`src/rtl/mem_arbiter_if.sv`:
```
// Handshake and memory-bus signals between the fetch/data requesters, the arbiter
// and the shared memory. The arbiter uses the slave view; requesters and memory use master.
interface mem_arbiter_if;
  logic        if_req;
  logic [5:0]  if_addr;
  logic        if_ready;
  logic [15:0] if_inst;
  logic        d_req;
  logic        d_we;
  logic [3:0]  d_addr;
  logic [15:0] d_wdata;
  logic        d_ready;
  logic [15:0] d_rdata;
  logic        if_stall;
  logic        d_stall;
  logic        m_en;
  logic        m_sel;
  logic        m_we;
  logic [5:0]  m_addr;
  logic [15:0] m_wdata;
  logic [15:0] m_rdata;

  modport slave (
    input  if_req, if_addr, d_req, d_we, d_addr, d_wdata, m_rdata,
    output if_ready, if_inst, d_ready, d_rdata, if_stall, d_stall,
    output m_en, m_sel, m_we, m_addr, m_wdata
  );

  modport master (
    output if_req, if_addr, d_req, d_we, d_addr, d_wdata, m_rdata,
    input  if_ready, if_inst, d_ready, d_rdata, if_stall, d_stall,
    input  m_en, m_sel, m_we, m_addr, m_wdata
  );
endinterface

```
`src/rtl/mem_arbiter.sv`:
```
// Arbitrates a single-ported memory between instruction fetch and data access.
// Data wins by default; fetch is forced through after three data grants in a row.
module mem_arbiter #(
  parameter int unsigned LAT = 2
) (
  input logic          clk,
  input logic          clear,
  mem_arbiter_if.slave bus
);

  typedef enum logic [1:0] {StIdle, StBusy, StResp} state_e;

  localparam logic [2:0] CntInit = 3'(LAT - 1);

  state_e      state_q, state_d;
  logic [2:0]  cnt_q, cnt_d;
  logic [1:0]  starve_q, starve_d;
  logic        sel_q, sel_d;
  logic        we_q, we_d;
  logic [5:0]  addr_q, addr_d;
  logic [15:0] wdata_q, wdata_d;
  logic [15:0] if_inst_q, if_inst_d;
  logic [15:0] d_rdata_q, d_rdata_d;
  logic        fetch_win;
  logic        busy;
  logic        resp;

  always_comb begin
    state_d   = state_q;
    cnt_d     = cnt_q;
    starve_d  = starve_q;
    sel_d     = sel_q;
    we_d      = we_q;
    addr_d    = addr_q;
    wdata_d   = wdata_q;
    if_inst_d = if_inst_q;
    d_rdata_d = d_rdata_q;
    fetch_win = 1'b0;

    unique case (state_q)
      StIdle: begin
        if (bus.d_req || bus.if_req) begin
          // Fetch only beats a pending data request once starvation saturates.
          fetch_win = bus.if_req && (!bus.d_req || (starve_q == 2'd3));
          if (fetch_win) begin
            sel_d    = 1'b0;
            addr_d   = bus.if_addr;
            we_d     = 1'b0;
            wdata_d  = '0;
            starve_d = '0;
          end else begin
            sel_d    = 1'b1;
            addr_d   = {2'b00, bus.d_addr};
            we_d     = bus.d_we;
            wdata_d  = bus.d_wdata;
            starve_d = bus.if_req ? starve_q + 2'd1 : 2'd0;
          end
          cnt_d   = CntInit;
          state_d = StBusy;
        end
      end
      StBusy: begin
        if (cnt_q == 3'd0) begin
          state_d = StResp;
          if (!sel_q) begin
            if_inst_d = bus.m_rdata;
          end else if (!we_q) begin
            d_rdata_d = bus.m_rdata;
          end
        end else begin
          cnt_d = cnt_q - 3'd1;
        end
      end
      StResp: begin
        state_d = StIdle;
      end
      default: begin
        state_d = StIdle;
      end
    endcase
  end

  always_ff @(posedge clk) begin
    if (clear) begin
      state_q   <= StIdle;
      cnt_q     <= '0;
      starve_q  <= '0;
      sel_q     <= 1'b0;
      we_q      <= 1'b0;
      addr_q    <= '0;
      wdata_q   <= '0;
      if_inst_q <= '0;
      d_rdata_q <= '0;
    end else begin
      state_q   <= state_d;
      cnt_q     <= cnt_d;
      starve_q  <= starve_d;
      sel_q     <= sel_d;
      we_q      <= we_d;
      addr_q    <= addr_d;
      wdata_q   <= wdata_d;
      if_inst_q <= if_inst_d;
      d_rdata_q <= d_rdata_d;
    end
  end

  assign busy = (state_q == StBusy);
  assign resp = (state_q == StResp);

  // The memory bus is driven only while an access is in flight; it is quiet otherwise.
  assign bus.m_en    = busy;
  assign bus.m_sel   = busy & sel_q;
  assign bus.m_we    = busy & we_q;
  assign bus.m_addr  = busy ? addr_q : 6'd0;
  assign bus.m_wdata = busy ? wdata_q : 16'd0;

  assign bus.if_ready = resp & ~sel_q;
  assign bus.d_ready  = resp & sel_q;
  assign bus.if_inst  = if_inst_q;
  assign bus.d_rdata  = d_rdata_q;
  assign bus.if_stall = bus.if_req & ~bus.if_ready;
  assign bus.d_stall  = bus.d_req & ~bus.d_ready;

endmodule

```
`src/flat_wrapper.sv`:
```
// flat-port wrapper written by rule: the top's interface ports become plain ports
module mem_arbiter_flat 
#(
  parameter int unsigned LAT = 2
)
  (clk, clear, bus_if_req, bus_if_addr, bus_d_req, bus_d_we, bus_d_addr, bus_d_wdata, bus_m_rdata, bus_if_ready, bus_if_inst, bus_d_ready, bus_d_rdata, bus_if_stall, bus_d_stall, bus_m_en, bus_m_sel, bus_m_we, bus_m_addr, bus_m_wdata);
  mem_arbiter_if bus_i ();
  input logic clk;
  input logic clear;
  input wire logic [$bits(bus_i.if_req)-1:0] bus_if_req;
  input wire logic [$bits(bus_i.if_addr)-1:0] bus_if_addr;
  input wire logic [$bits(bus_i.d_req)-1:0] bus_d_req;
  input wire logic [$bits(bus_i.d_we)-1:0] bus_d_we;
  input wire logic [$bits(bus_i.d_addr)-1:0] bus_d_addr;
  input wire logic [$bits(bus_i.d_wdata)-1:0] bus_d_wdata;
  input wire logic [$bits(bus_i.m_rdata)-1:0] bus_m_rdata;
  output wire logic [$bits(bus_i.if_ready)-1:0] bus_if_ready;
  output wire logic [$bits(bus_i.if_inst)-1:0] bus_if_inst;
  output wire logic [$bits(bus_i.d_ready)-1:0] bus_d_ready;
  output wire logic [$bits(bus_i.d_rdata)-1:0] bus_d_rdata;
  output wire logic [$bits(bus_i.if_stall)-1:0] bus_if_stall;
  output wire logic [$bits(bus_i.d_stall)-1:0] bus_d_stall;
  output wire logic [$bits(bus_i.m_en)-1:0] bus_m_en;
  output wire logic [$bits(bus_i.m_sel)-1:0] bus_m_sel;
  output wire logic [$bits(bus_i.m_we)-1:0] bus_m_we;
  output wire logic [$bits(bus_i.m_addr)-1:0] bus_m_addr;
  output wire logic [$bits(bus_i.m_wdata)-1:0] bus_m_wdata;
  assign bus_i.if_req = bus_if_req;
  assign bus_i.if_addr = bus_if_addr;
  assign bus_i.d_req = bus_d_req;
  assign bus_i.d_we = bus_d_we;
  assign bus_i.d_addr = bus_d_addr;
  assign bus_i.d_wdata = bus_d_wdata;
  assign bus_i.m_rdata = bus_m_rdata;
  assign bus_if_ready = bus_i.if_ready;
  assign bus_if_inst = bus_i.if_inst;
  assign bus_d_ready = bus_i.d_ready;
  assign bus_d_rdata = bus_i.d_rdata;
  assign bus_if_stall = bus_i.if_stall;
  assign bus_d_stall = bus_i.d_stall;
  assign bus_m_en = bus_i.m_en;
  assign bus_m_sel = bus_i.m_sel;
  assign bus_m_we = bus_i.m_we;
  assign bus_m_addr = bus_i.m_addr;
  assign bus_m_wdata = bus_i.m_wdata;
  mem_arbiter #(.LAT(LAT)) u_core (.clk(clk), .clear(clear), .bus(bus_i));
endmodule
```
`config.mk`:
```
export PLATFORM = ihp-sg13g2
export DESIGN_NAME = mem_arbiter_flat
export DESIGN_NICKNAME = d
export VERILOG_FILES = /design/src/rtl/mem_arbiter_if.sv /design/src/rtl/mem_arbiter.sv /design/src/flat_wrapper.sv
export SDC_FILE = /design/constraint.sdc
export NUM_CORES = 1
export LEC_CHECK = 0
export ABC_AREA = 1
export BUFFER_PORTS_ARGS = -buffer_cell sg13g2_buf_4
export CAP_MARGIN = 20
export CORE_UTILIZATION = 57
export CTS_BUF_LIST = sg13g2_buf_8
export DETAILED_ROUTE_END_ITERATION = 16
export PLACE_DENSITY = 0.86
export SLEW_MARGIN = 0
export SYNTH_ARGS = -nofsm -noshare
export SYNTH_HDL_FRONTEND = slang
export SYNTH_SLANG_ARGS = --single-unit
```
`constraint.sdc`:
```
create_clock -name clk -period 2.5 [get_ports clk]
set_input_delay 0.75 -clock clk [delete_from_list [all_inputs] [get_ports clk]]
set_output_delay 0.75 -clock clk [all_outputs]
set_load 0.05 [all_outputs]
```
## Yosys cells after proc, flatten, opt, wreduce, memory -nomap -nowiden

Index checks and enable logic that the tools add are counted.

- Logic and storage cells: 53
- Bits in registers: 63

- Multiplexer cells: 14
- Add/subtract/negate cells: 2
- Eq/ne operators: 6
- Reductions and logical operators: 12
- Bitwise logic cells: 10

Operators with widths:

| cell | number |
|---|---|
| 2-to-1 mux 16 bit | 2 |
| 2-to-1 mux 6 bit | 2 |
| 2-to-1 mux 2 bit | 4 |
| AND 1 bit | 6 |
| 2-to-1 mux 3 bit | 2 |
| case mux 3 bit (2 select lines) | 1 |
| AND reduction 3 bit | 2 |
| == test 2 bit, second input constant | 2 |
| != test 2 bit, second input constant | 2 |
| inverter 1 bit | 4 |
| case mux 2 bit (2 select lines) | 1 |
| AND reduction 2 bit | 2 |
| AND reduction 4 bit | 1 |
| zero test 3 bit | 1 |
| subtractor 3 x 1 -> 3 bit, second input constant | 1 |
| adder 2 x 1 -> 2 bit, second input constant | 1 |
| == test 2 x 1 -> 1 bit, second input constant | 1 |
| zero test 2 bit | 1 |
| logical OR 1 bit | 2 |
| 2-to-1 mux 1 bit | 2 |
| != test 2 x 1 -> 1 bit, second input constant | 1 |
| nonzero test 2 bit | 1 |
| logical AND 1 bit | 1 |
| zero test 1 bit | 1 |

## Logic depth before layout (Yosys ltp)

Gate-level depths: netlist of run 1.

- Depth after elaboration: 4
- Mapped depth: 9
- Depth with buffers taken out: 8

## Worst setup path before layout of run 1

Ideal clock, no wire load.

- Path kind: register to output
- Start: register u_core.sel_q
- End: output bus_d_stall
- Data arrival time: 1.192 ns
- Setup slack: 0.558 ns
- Cell stages (with the launch flop): 4
- Data required time: 1.750 ns
- Path buffers: 0
- Path through: dfrbpq_1 > inv_1 > nor3_1 > nor2b_1

- Longest elaborated chain between the ends: 3

RTL lines:

| what | RTL line | source |
|---|---|---|
| start, declared | mem_arbiter.sv:18 | `logic sel_q, sel_d;` |
| start signal, assigned | mem_arbiter.sv:98 | `sel_q <= sel_d;` |
| AND 1 bit | mem_arbiter.sv:118 | `assign bus.d_ready = resp & sel_q;` |
| named net bus_d_ready | flat_wrapper.sv:19 | `output wire logic [$bits(bus_i.d_ready)-1:0] bus_d_ready;` |
| inverter 1 bit | mem_arbiter.sv:122 | `assign bus.d_stall = bus.d_req & ~bus.d_ready;` |
| AND 1 bit | mem_arbiter.sv:122 |  |
| end, declared | flat_wrapper.sv:22 | `output wire logic [$bits(bus_i.d_stall)-1:0] bus_d_stall;` |

The timed path passes the listed nets, and every way through them passes these cells.

## Worst setup path after layout of run 1

- Start: register u_core.state_q[1]
- End: output bus_m_wdata[7]

- Longest elaborated chain between the ends: 2

RTL lines:

| what | RTL line | source |
|---|---|---|
| start, declared | mem_arbiter.sv:15 | `state_e state_q, state_d;` |
| start signal, assigned | mem_arbiter.sv:85 | `state_q <= StIdle;` |
| start signal, assigned | mem_arbiter.sv:95 | `state_q <= state_d;` |
| == test 2 x 1 -> 1 bit | mem_arbiter.sv:107 | `assign busy = (state_q == StBusy);` |
| 2-to-1 mux 16 bit | mem_arbiter.sv:115 | `assign bus.m_wdata = busy ? wdata_q : 16'd0;` |
| end, declared | flat_wrapper.sv:27 | `output wire logic [$bits(bus_i.m_wdata)-1:0] bus_m_wdata;` |

Every way passes these cells.

==> qor.yml, run 1 <==
slew_headroom_pct: 91.0
cts.sinks: 63
slowest_stage: "dfrbpq_1"
ctsResizeCount: 0
drtIter0Drc: 194
boundaryPins: 108
clock_latency_ns: 0.22
p_per_area_nw_per_um2: 347
postCtsSetupRepairBufs: 0
synth-seq-cells: 63
grt_pass1_wl_um: 18700
drv_slew: 0
setup_violations: 0
p_comb_share_pct: 16.1
wl_um: 11900
fin_nets: 584
max_clock_freq_mhz: 543
tap_cells: 0
diodes: 0
postRouteAntennaNets: 0
globalRouteTotalUtil_pct: 9.69
seq_area_um2: 3090
worst_pin_slew_ns: 0.226
p_leak_nw: 151
cpMostUsedCell: "buf_1"
netlist_area_um2: 5420
final.period_utilization_pct: 73.6
cp-end-kind: "output port"
antenna_found_initial: 0
grt-ovfl-total: 0
nFillCells: 329
clockRootBuffer: "buf_8"
core_area_um2: 9160
area_growth_pct: 44.2
setup-tns-final_ns: 0
critical_path_class: "flop to output port"
crit_path_cell_trace: "inv_2 > nand2_2 > buf_1 > buf_1 > nor2b_1 > buf_4"
cts_buffer_depth: 2
route.detailed.drc: 0
worst_ep_required_time_ns: 1.75
drive_above_1_share_pct: 26.7
yosysTopAreaCell: "dfrbpq_1"
path_clk_slew_ns: 0.03
startpoint_type: "flop"
wl_per_cell_um: 22.2
reg2reg_slack_ns: 1.04
cpPeakStageDelay_ns: 0.19
p_clk_share_pct: 28.2
vias: 2719
ys_warn_count: 1
ir_worst_vdd_v: 0.00533
dp_slack_ns: 0.616
hold_buffers: 0
switchingPower_mw: 0.576
avgSynthCellArea_um2: 15.9
seqPwrFrac_pct: 55.7
die_y_um: 133
yosysSeqAreaShare_pct: 56.9
startpoint: "u_core.state_q[1]"
status: "finished, violations left"
timing.final.ws_setup_ns: 0.659
finClkSkew_ns: 0.00363
first_global_vias: 2804
drv_fanout: 1
synth_top_cell_area_share_pct: 56.9
drt_first_pass_iters: 4
regToRegStartpoint: "u_core.state_q[1]"
violations: "max-fanout violations"
gp_congestion: 0.528
synthTopCellsByArea: "dfrbpq_1 (57%), a21oi_1 (7.4%), nand2_1 (7.1%)"
vias_per_cell: 5.07
worst_r2r_path_depth: 10
die_area_um2: 17600
r2r_end: "u_core.bus.if_inst[10]"
worstPathArrival_ns: 1.09
synth.distinct_cells: 20
place_hpwl_um: 9700
hold_violations: 0
swShare_pct: 21.2
period_needed_ns: 1.84
fp-row-count: 25
grt_max_degree: 17
hp-class: "flop to flop"
portBuffers: 107
p_int_mw: 2.14
cts_tree: "done"
rsz0062_at_grt: "false"
multiInputGateArea_um2: 1900
syn_inst: 340
numCtsBuffers: 17
htree_levels: 4
start_util_pct: 59.1
die_w_um: 133
worstSetupEndpoint: "bus_m_wdata[7]"
cap_violations: 0
crit_fanout: 7
worst max-delay path: cells and delay by family (launching register included):
kind	cells	cell delay [ns]
and+or+nand+nor	2	0.16
DFF	1	0.19
buffers and inverters	4	0.50
state kept, by name, summed over array words and instances, names as in the netlist:
name and cells:
u_core.sel_q 1, u_core.we_q 1, u_core.cnt_q 3, u_core.state_q 2
u_core.bus.if_inst 16, u_core.bus.d_rdata 16, u_core.wdata_q 16, u_core.addr_q 6
u_core.starve_q 2
Yosys cell counts:
cell type	instances
a21oi_1	44
buf_1	6
buf_2	5
buf_4	5
buf_8	2
dfrbpq_1	63
inv_1	31
inv_2	2
inv_4	3
nand2_1	53
nand2_2	6
nand2b_2	1
nand3_1	8
nor2_1	37
nor2_2	3
nor2b_1	26
nor3_1	20
nor3_2	4
o21ai_1	20
tiehi	1
kinds of logic (layout without fill, tap and decap cells):
group	after synthesis	after routing	synth area share (%)
and+or+nand+nor	158	158	24.4
AOI/OAI and AO/OA	64	64	10.7
DFF	63	63	56.9
buffers and inverters	54	188	7.83
other	1	63	0.134
cells in the final DEF, fill, tap and decap left out:
master,instances
dfrbpq_1,63
buf_8,17
o21ai_1,20
inv_2,2
nand2_2,6
nor2_1,37
nand2_1,53
nor3_1,20
inv_1,32
nand3_1,8
tiehi,63
nand2b_2,1
buf_1,27
nor2_2,3
a21oi_1,44
buf_4,107
nor2b_1,26
nor3_2,4
inv_4,3
worst min-delay path by stage:
stage                                 from                      to  slack (ns)  cells after the start
global placement           u_core.cnt_q[2]         u_core.cnt_q[2]        0.27                      2
global route         u_core.bus.if_inst[4]   u_core.bus.if_inst[4]        0.30                      2
floorplan                  u_core.cnt_q[2]         u_core.cnt_q[2]        0.25                      2
CTS                  u_core.bus.if_inst[4]   u_core.bus.if_inst[4]        0.29                      2
finish              u_core.bus.if_inst[12]  u_core.bus.if_inst[12]        0.29                      2
detailed placement   u_core.bus.if_inst[4]   u_core.bus.if_inst[4]        0.28                      2
power by group through the flow:
stage               sequential [mW]  combinational (mW)  clock (mW)
floorplan                      1.59               0.207           0
global placement               1.52               0.422           0
detailed placement             1.52               0.433           0
CTS                            1.51               0.436       0.773
global route                   1.52               0.473       0.819
finish                         1.51               0.437       0.764
layout make-up:
| class | instances | area share [%] |
|---|---|---|
| Clock buffer | 17 | 5.13 |
| Sequential cell | 63 | 39.5 |
| Tie cell | 63 | 5.85 |
| Clock inverter | 1 | 0.0696 |
| Inverter | 36 | 2.76 |
| Timing Repair Buffer | 134 | 22.4 |
| Multi-Input combinational cell | 222 | 24.3 |
layer usage:
| layer | global-route usage (%) | wire length, um |
|---|---|---|
| Metal2 | 25.9 | 6620 |
| Metal3 | 14.0 | 4960 |
| Metal4 | 0.404 | 308 |
| Metal5 | 0 | 0 |
through the flow:
stage	instance area, um^2	cells	hold WS [ns]	utilization, %	power, mW
2_1_floorplan	5870	402	0.252	-	1.79
3_3_place_gp	7410	518	0.266	80.9	1.94
3_5_place_dp	7410	518	0.283	80.9	1.96
4_1_cts	7820	536	0.292	85.3	2.72
5_1_grt	7820	536	0.302	85.3	2.81
6_report	7820	536	0.289	85.3	2.71
Note: power is estimated with default switching activity, not from simulation.
==> run 2: changes to the inputs <==
--- a/config.mk
+++ b/config.mk
@@ -8,10 +8,10 @@
 export ABC_AREA = 1
 export BUFFER_PORTS_ARGS = -buffer_cell sg13g2_buf_4
 export CAP_MARGIN = 20
-export CORE_UTILIZATION = 57
+export CORE_UTILIZATION = 52
 export CTS_BUF_LIST = sg13g2_buf_8
 export DETAILED_ROUTE_END_ITERATION = 16
-export PLACE_DENSITY = 0.86
+export PLACE_DENSITY = 0.79
 export SLEW_MARGIN = 0
 export SYNTH_ARGS = -nofsm -noshare
 export SYNTH_HDL_FRONTEND = slang
==> constraint.sdc (replaced) <==
create_clock -name clk -period 1.8 [get_ports clk]
set_input_delay 0.54 -clock clk [delete_from_list [all_inputs] [get_ports clk]]
set_output_delay 0.54 -clock clk [all_outputs]
set_load 0.05 [all_outputs]
==> run 2 against run 1 <==
The flow still finishes with violations (max-fanout violations); sequential power grew 39%; sequential cell count is the same; combinational power grew 38%; hold slack lost 0.0068 ns; routed wire length shrank 4.9%.
==> qor.yml, run 2 (synthesized netlist as in run 1, its figures left out) <==
numCtsBuffers: 17  # unchanged
fin_nets: 584  # unchanged
r2r_end: "u_core.bus.if_inst[11]"
crit_path_cell_trace: "nand2_2 > buf_1 > nor2b_1 > buf_4"
grt-ovfl-total: 0  # unchanged
finClkSkew_ns: 0.00320  # -0.000431 ns
die_area_um2: 18800  # +7.0%
regToRegStartpoint: "u_core.state_q[0]"
vias_per_cell: 4.98  # -1.8%
boundaryPins: 108  # unchanged
final_common_cell: "buf_4"
first_global_vias: 2804  # unchanged
setup-tns-final_ns: 0  # unchanged
core_area_um2: 10000  # +9.1%
vias: 2671  # -1.8%
max_clock_freq_mhz: 640
postRouteAntennaNets: 0  # unchanged
fp-row-count: 26  # +4.0%
grt_pass1_wl_um: 17700  # -5.3%
cpPeakStageDelay_ns: 0.23  # +0.04 ns
antenna_found_initial: 0  # unchanged
startpoint: "u_core.state_q[0]"
die_w_um: 137  # +3.5%
drv_slew: 0  # unchanged
clock_latency_ns: 0.22  # about the same
grt_util_metal2_pct: 20.9  # -5.0 points
seqPwrFrac_pct: 55.7  # about the same
worstPathArrival_ns: 1.02  # -0.07 ns
layout_common_cells: "buf_4 (107), dfrbpq_1 (63), tiehi (63)"
startpoint_type: "flop"
cts.sinks: 63  # unchanged
cp-end-kind: "output port"
cap_violations: 0  # unchanged
switchingPower_mw: 0.799  # +39%
diodes: 0  # unchanged
critical_path_class: "flop to output port"
setup_violations: 0  # unchanged
drt_first_pass_iters: 4  # unchanged
portBuffers: 107  # unchanged
status: "finished, violations left"
place_hpwl_um: 9250  # -4.6%
start_util_pct: 54.2  # -5.0 points
cp.buffers_inverters: 2  # -2
wl_um: 11300  # -4.9%
busiest_layer: "Metal2"
worst_ep_required_time_ns: 1.26  # -0.49 ns
gp_congestion: 0.536  # +1.5%
globalRouteTotalUtil_pct: 8.40  # -1.3 points
die_y_um: 137  # +3.5%
wl_per_cell_um: 21.1  # -4.9%
ctsResizeCount: 0  # unchanged
worstHoldEndpoint: "u_core.cnt_q[2]"
swShare_pct: 21.2  # -0.028 points
p_per_area_nw_per_um2: 482  # +39%
hold_ws_ns: 0.282  # -0.00679 ns
drive_above_1_share_pct: 27.2  # +0.56 points
rsz0062_at_grt: "false"
p_int_mw: 2.97  # +39%
cts_tree: "done"
hold_buffers: 0  # unchanged
path_delay_family: "buffers and inverters"
power_mw: 3.77  # +39%
crit_fanout: 8  # +1
tap_cells: 0  # unchanged
violations: "max-fanout violations"
worst_r2r_path_depth: 8  # -2
postCtsSetupRepairBufs: 0  # unchanged
worstHoldStart: "u_core.cnt_q[2]"
min_path_cells: 2  # unchanged
final.period_utilization_pct: 86.8
p_clk_share_pct: 28.3  # about the same
period_needed_ns: 1.56
drtIter0Drc: 133  # -31%
clockRootBuffer: "buf_8"
route.detailed.drc: 0  # unchanged
hold_violations: 0  # unchanged
ir_worst_vdd_v: 0.00329  # -38%
grt_max_degree: 17  # unchanged
nFillCells: 429  # +30%
area_growth_pct: 44.3  # about the same
htree_levels: 4  # unchanged
grt.metal3_usage_pct: 13.5  # -0.54 points
drv_fanout: 1  # unchanged
cts_buffer_depth: 2  # unchanged
p_leak_nw: 196  # +30%
slowest_stage: "dfrbpq_1"
path_clk_slew_ns: 0.03  # about the same
gr-usage-metal4_pct: 0.147  # -0.26 points
p_comb_share_pct: 15.9  # -0.2 points
reg2reg_slack_ns: 0.48  # -0.56 ns
hp-class: "flop to flop"
slew_headroom_pct: 84.3  # -6.7 points
worst_pin_slew_ns: 0.394  # +0.168 ns
run 2: cell type report:
| type | count | area (um^2) | area share [%] |
|---|---|---|---|
| clock buffers | 17 | 401 | 5.13 |
| clock inverters | 1 | 5.44 | 0.0696 |
| inverters | 36 | 216 | 2.76 |
| multi-input cells | 222 | 1900 | 24.3 |
| flip-flops and latches | 63 | 3090 | 39.5 |
| tie cells | 63 | 457 | 5.85 |
| repair buffers | 134 | 1750 | 22.4 |
run 2: worst max-delay path by stage:
stage / depth (start not counted) / endpoint / slack (ns)
2_1_floorplan: 3 / bus_d_stall / 0.07
3_3_place_gp: 6 / u_core.wdata_q[4] / 0.27
3_5_place_dp: 6 / u_core.wdata_q[9] / 0.21
4_1_cts: 4 / bus_m_addr[2] / 0.22
5_1_grt: 4 / bus_m_addr[2] / 0.12
6_report: 4 / bus_m_addr[2] / 0.24
run 2: power by group through the flow:
stage | combinational, mW | sequential, mW | clock, mW
after floorplan | 0.287 | 2.20 | 0
after global placement | 0.588 | 2.11 | 0
after detailed placement | 0.600 | 2.12 | 0
after CTS | 0.603 | 2.10 | 1.09
after global routing | 0.651 | 2.11 | 1.15
final | 0.601 | 2.10 | 1.07
run 2: tightest hold or removal path, cell delays in order, from the launching register on:
cell      delay (ns)
dfrbpq_1        0.18
nand2_1         0.04
a21oi_1         0.03
run 2: metrics by stage:
| stage | utilization, % | instance area [um^2] | cells | setup slack [ns] |
|---|---|---|---|---|
| floorplan | - | 5870 | 402 | 0.0678 |
| global placement | 74.1 | 7420 | 518 | 0.273 |
| detailed placement | 74.1 | 7420 | 518 | 0.212 |
| CTS | 78.2 | 7820 | 536 | 0.217 |
| global route | 78.2 | 7820 | 536 | 0.123 |
| finish | 78.2 | 7820 | 536 | 0.237 |
run 2: layer usage:
| layer | vias to the layer above | wire (um) |
|---|---|---|
| Metal5 | - | 0 |
| Metal4 | 0 | 305 |
| Metal3 | 53 | 5130 |
| Metal2 | 1151 | 5870 |
| Metal1 | 1467 | - |
==> run 3: changes to the inputs <==
--- a/config.mk
+++ b/config.mk
@@ -12,6 +12,7 @@
 export CTS_BUF_LIST = sg13g2_buf_8
 export DETAILED_ROUTE_END_ITERATION = 16
 export PLACE_DENSITY = 0.79
+export SETUP_SLACK_MARGIN = 0.5
 export SLEW_MARGIN = 0
 export SYNTH_ARGS = -nofsm -noshare
 export SYNTH_HDL_FRONTEND = slang
==> run 3 against run 2 <==
The run still ends with max-fanout violations unresolved; first-iteration DRC count up 77%; power up 3.2%; die area stayed put; sequential share of layout area shrank 2.7 points; clock power hardly changed; cell area grew 7.7%.
==> qor.yml, run 3 (synthesized netlist as in run 1, its figures left out) <==
max_clock_freq_mhz: 700  # +9.4%
switchingPower_mw: 0.831  # +4.1%
grt_max_degree: 17  # unchanged
drive_above_1_share_pct: 34.7  # +7.4 points
wl_um: 12500  # +10%
layout_common_cells: "buf_4 (79), tiehi (63), dfrbpq_1 (60)"
fp-row-count: 26  # unchanged
finClkSkew_ns: 0.00315  # -0.0000502 ns
hold_buffers: 0  # unchanged
final_common_cell: "buf_4"
route.detailed.drc: 0  # unchanged
p_leak_nw: 180  # -8.3%
worstPathArrival_ns: 0.89  # -0.13 ns
cap_violations: 0  # unchanged
postRouteAntennaNets: 0  # unchanged
die_y_um: 137  # unchanged
die_w_um: 137  # unchanged
numCtsBuffers: 17  # unchanged
critical_path_class: "flop to output port"
cts_tree: "done"
drv_fanout: 1  # unchanged
status: "finished, violations left"
worst_ep_required_time_ns: 1.26  # about the same
drtIter0Drc: 236  # +77%
fin_nets: 593  # +1.5%
final.period_utilization_pct: 79.4  # -7.5 points
period_needed_ns: 1.43  # -0.134 ns
power_mw: 3.89  # +3.2%
drt_first_pass_iters: 4  # unchanged
boundaryPins: 108  # unchanged
clockRootBuffer: "buf_8"
diodes: 0  # unchanged
gp_congestion: 0.534  # -0.34%
vias: 2798  # +4.8%
cts.sinks: 63  # unchanged
p_comb_share_pct: 18.5  # +2.6 points
tap_cells: 0  # unchanged
p_clk_share_pct: 27.4  # -0.9 points
seqPwrFrac_pct: 54.1  # -1.6 points
metal4_wirelength_um: 472  # +55%
p_per_area_nw_per_um2: 462  # -4.2%
grt_pass1_wl_um: 19800  # +12%
cp-end-kind: "output port"
crit_fanout: 6  # -2
p_int_mw: 3.06  # +2.9%
clock_latency_ns: 0.22  # about the same
wl_per_cell_um: 22.9  # +8.6%
globalRouteTotalUtil_pct: 9.40  # +1.0 points
wl_metal3_um: 5370  # +4.7%
place_hpwl_um: 9350  # +0.99%
swShare_pct: 21.4  # +0.19 points
setup_violations: 0  # unchanged
drv_slew: 0  # unchanged
setup-tns-final_ns: 0  # unchanged
grt-ovfl-total: 0  # unchanged
hold_violations: 0  # unchanged
ir_worst_vdd_v: 0.00411  # +25%
startpoint_type: "flop"
antenna_found_initial: 0  # unchanged
die_area_um2: 18800  # unchanged
hp-class: "flop to flop"
first_global_vias: 2920  # +4.1%
path_clk_slew_ns: 0.03  # about the same
wl_metal2_um: 6640  # +13%
cts_buffer_depth: 2  # unchanged
rsz0062_at_grt: "true"
routed.top_layer: "Metal4"
core_area_um2: 10000  # unchanged
area_growth_pct: 55.4
worst_pin_slew_ns: 0.187  # -0.207 ns
violations: "max-fanout violations"
slew_headroom_pct: 92.6  # +8.3 points
start_util_pct: 54.2  # unchanged
htree_levels: 4  # unchanged
vias_per_cell: 5.13  # +3.0%
portBuffers: 107  # unchanged
==> run 3: changes by cell type in the layout (fill, tap and decap cells not counted), moves of 2 or more <==
cell,change
buf_4,-28
inv_1,-2
buf_2,+2
dfrbpq_2,+3
buf_8,+35
nor3_1,-2
nor2b_2,+25
inv_4,+2
dfrbpq_1,-3
nor2b_1,-25
nor3_2,+2
==> run 3: stage by stage <==
| stage | hold slack [ns] | worst slack, ns | util [%] | cell area (um^2) | std cells |
|---|---|---|---|---|---|
| finish | 0.278 | 0.372 | 84.2 | 8420 | 545 |
| global placement | 0.263 | 0.296 | 74.3 | 7430 | 518 |
| floorplan | 0.252 | 0.379 | - | 5890 | 402 |
| CTS | 0.274 | 0.385 | 83.7 | 8370 | 544 |
| detailed placement | 0.265 | 0.256 | 74.3 | 7430 | 518 |
| global route | 0.293 | 0.326 | 84.2 | 8420 | 545 |
==> run 3: power groups by stage <==
stage	clock (mW)	sequential [mW]	combinational, mW
5_1_grt	1.14	2.12	0.772
2_1_floorplan	0	2.20	0.289
4_1_cts	1.08	2.11	0.703
6_report	1.06	2.11	0.720
3_3_place_gp	0	2.11	0.592
3_5_place_dp	0	2.12	0.603
==> run 3: worst paths after layout <==
check                          from                      to  slack (ns)  cells past startpoint
setup / recovery  u_core.state_q[0]           bus_m_addr[3]        0.37                      5
hold reg to reg     u_core.cnt_q[2]         u_core.cnt_q[2]        0.28                      2
setup reg to reg  u_core.state_q[0]  u_core.bus.if_inst[10]        0.58                      8
hold / removal      u_core.cnt_q[2]         u_core.cnt_q[2]        0.28                      2
==> run 3: critical path: stages (launching register included) <==
cell and delay, ns:
dfrbpq_2 0.21, nand2_2 0.09, buf_8 0.10, buf_8 0.08, nor2b_2 0.08, buf_8 0.11
==> run 3: timing repair <==
item | CTS | global route
setup endpoints to repair | 37 | 40
setup buffers | 8 | 1
pin swaps | 5 | 4
endpoints found under the hold margin | 0 | 0
resized for setup | 75 | 7
==> run 3: metal layers <==
| layer | GRT usage (%) | vias to the layer above |
|---|---|---|
| Metal5 | 0 | - |
| Metal4 | 0.686 | 0 |
| Metal3 | 14.3 | 63 |
| Metal2 | 24.0 | 1241 |
| Metal1 | - | 1494 |
==> run 3: area by class of cell <==
cell class | count | area (um^2)
clock buffers | 17 | 401
tie cells | 63 | 457
fillers | 383 | 1580
flip-flops and latches | 63 | 3090
clock inverters | 1 | 5.44
inverters | 36 | 227
repair buffers | 143 | 2230
multi-input cells | 222 | 2010
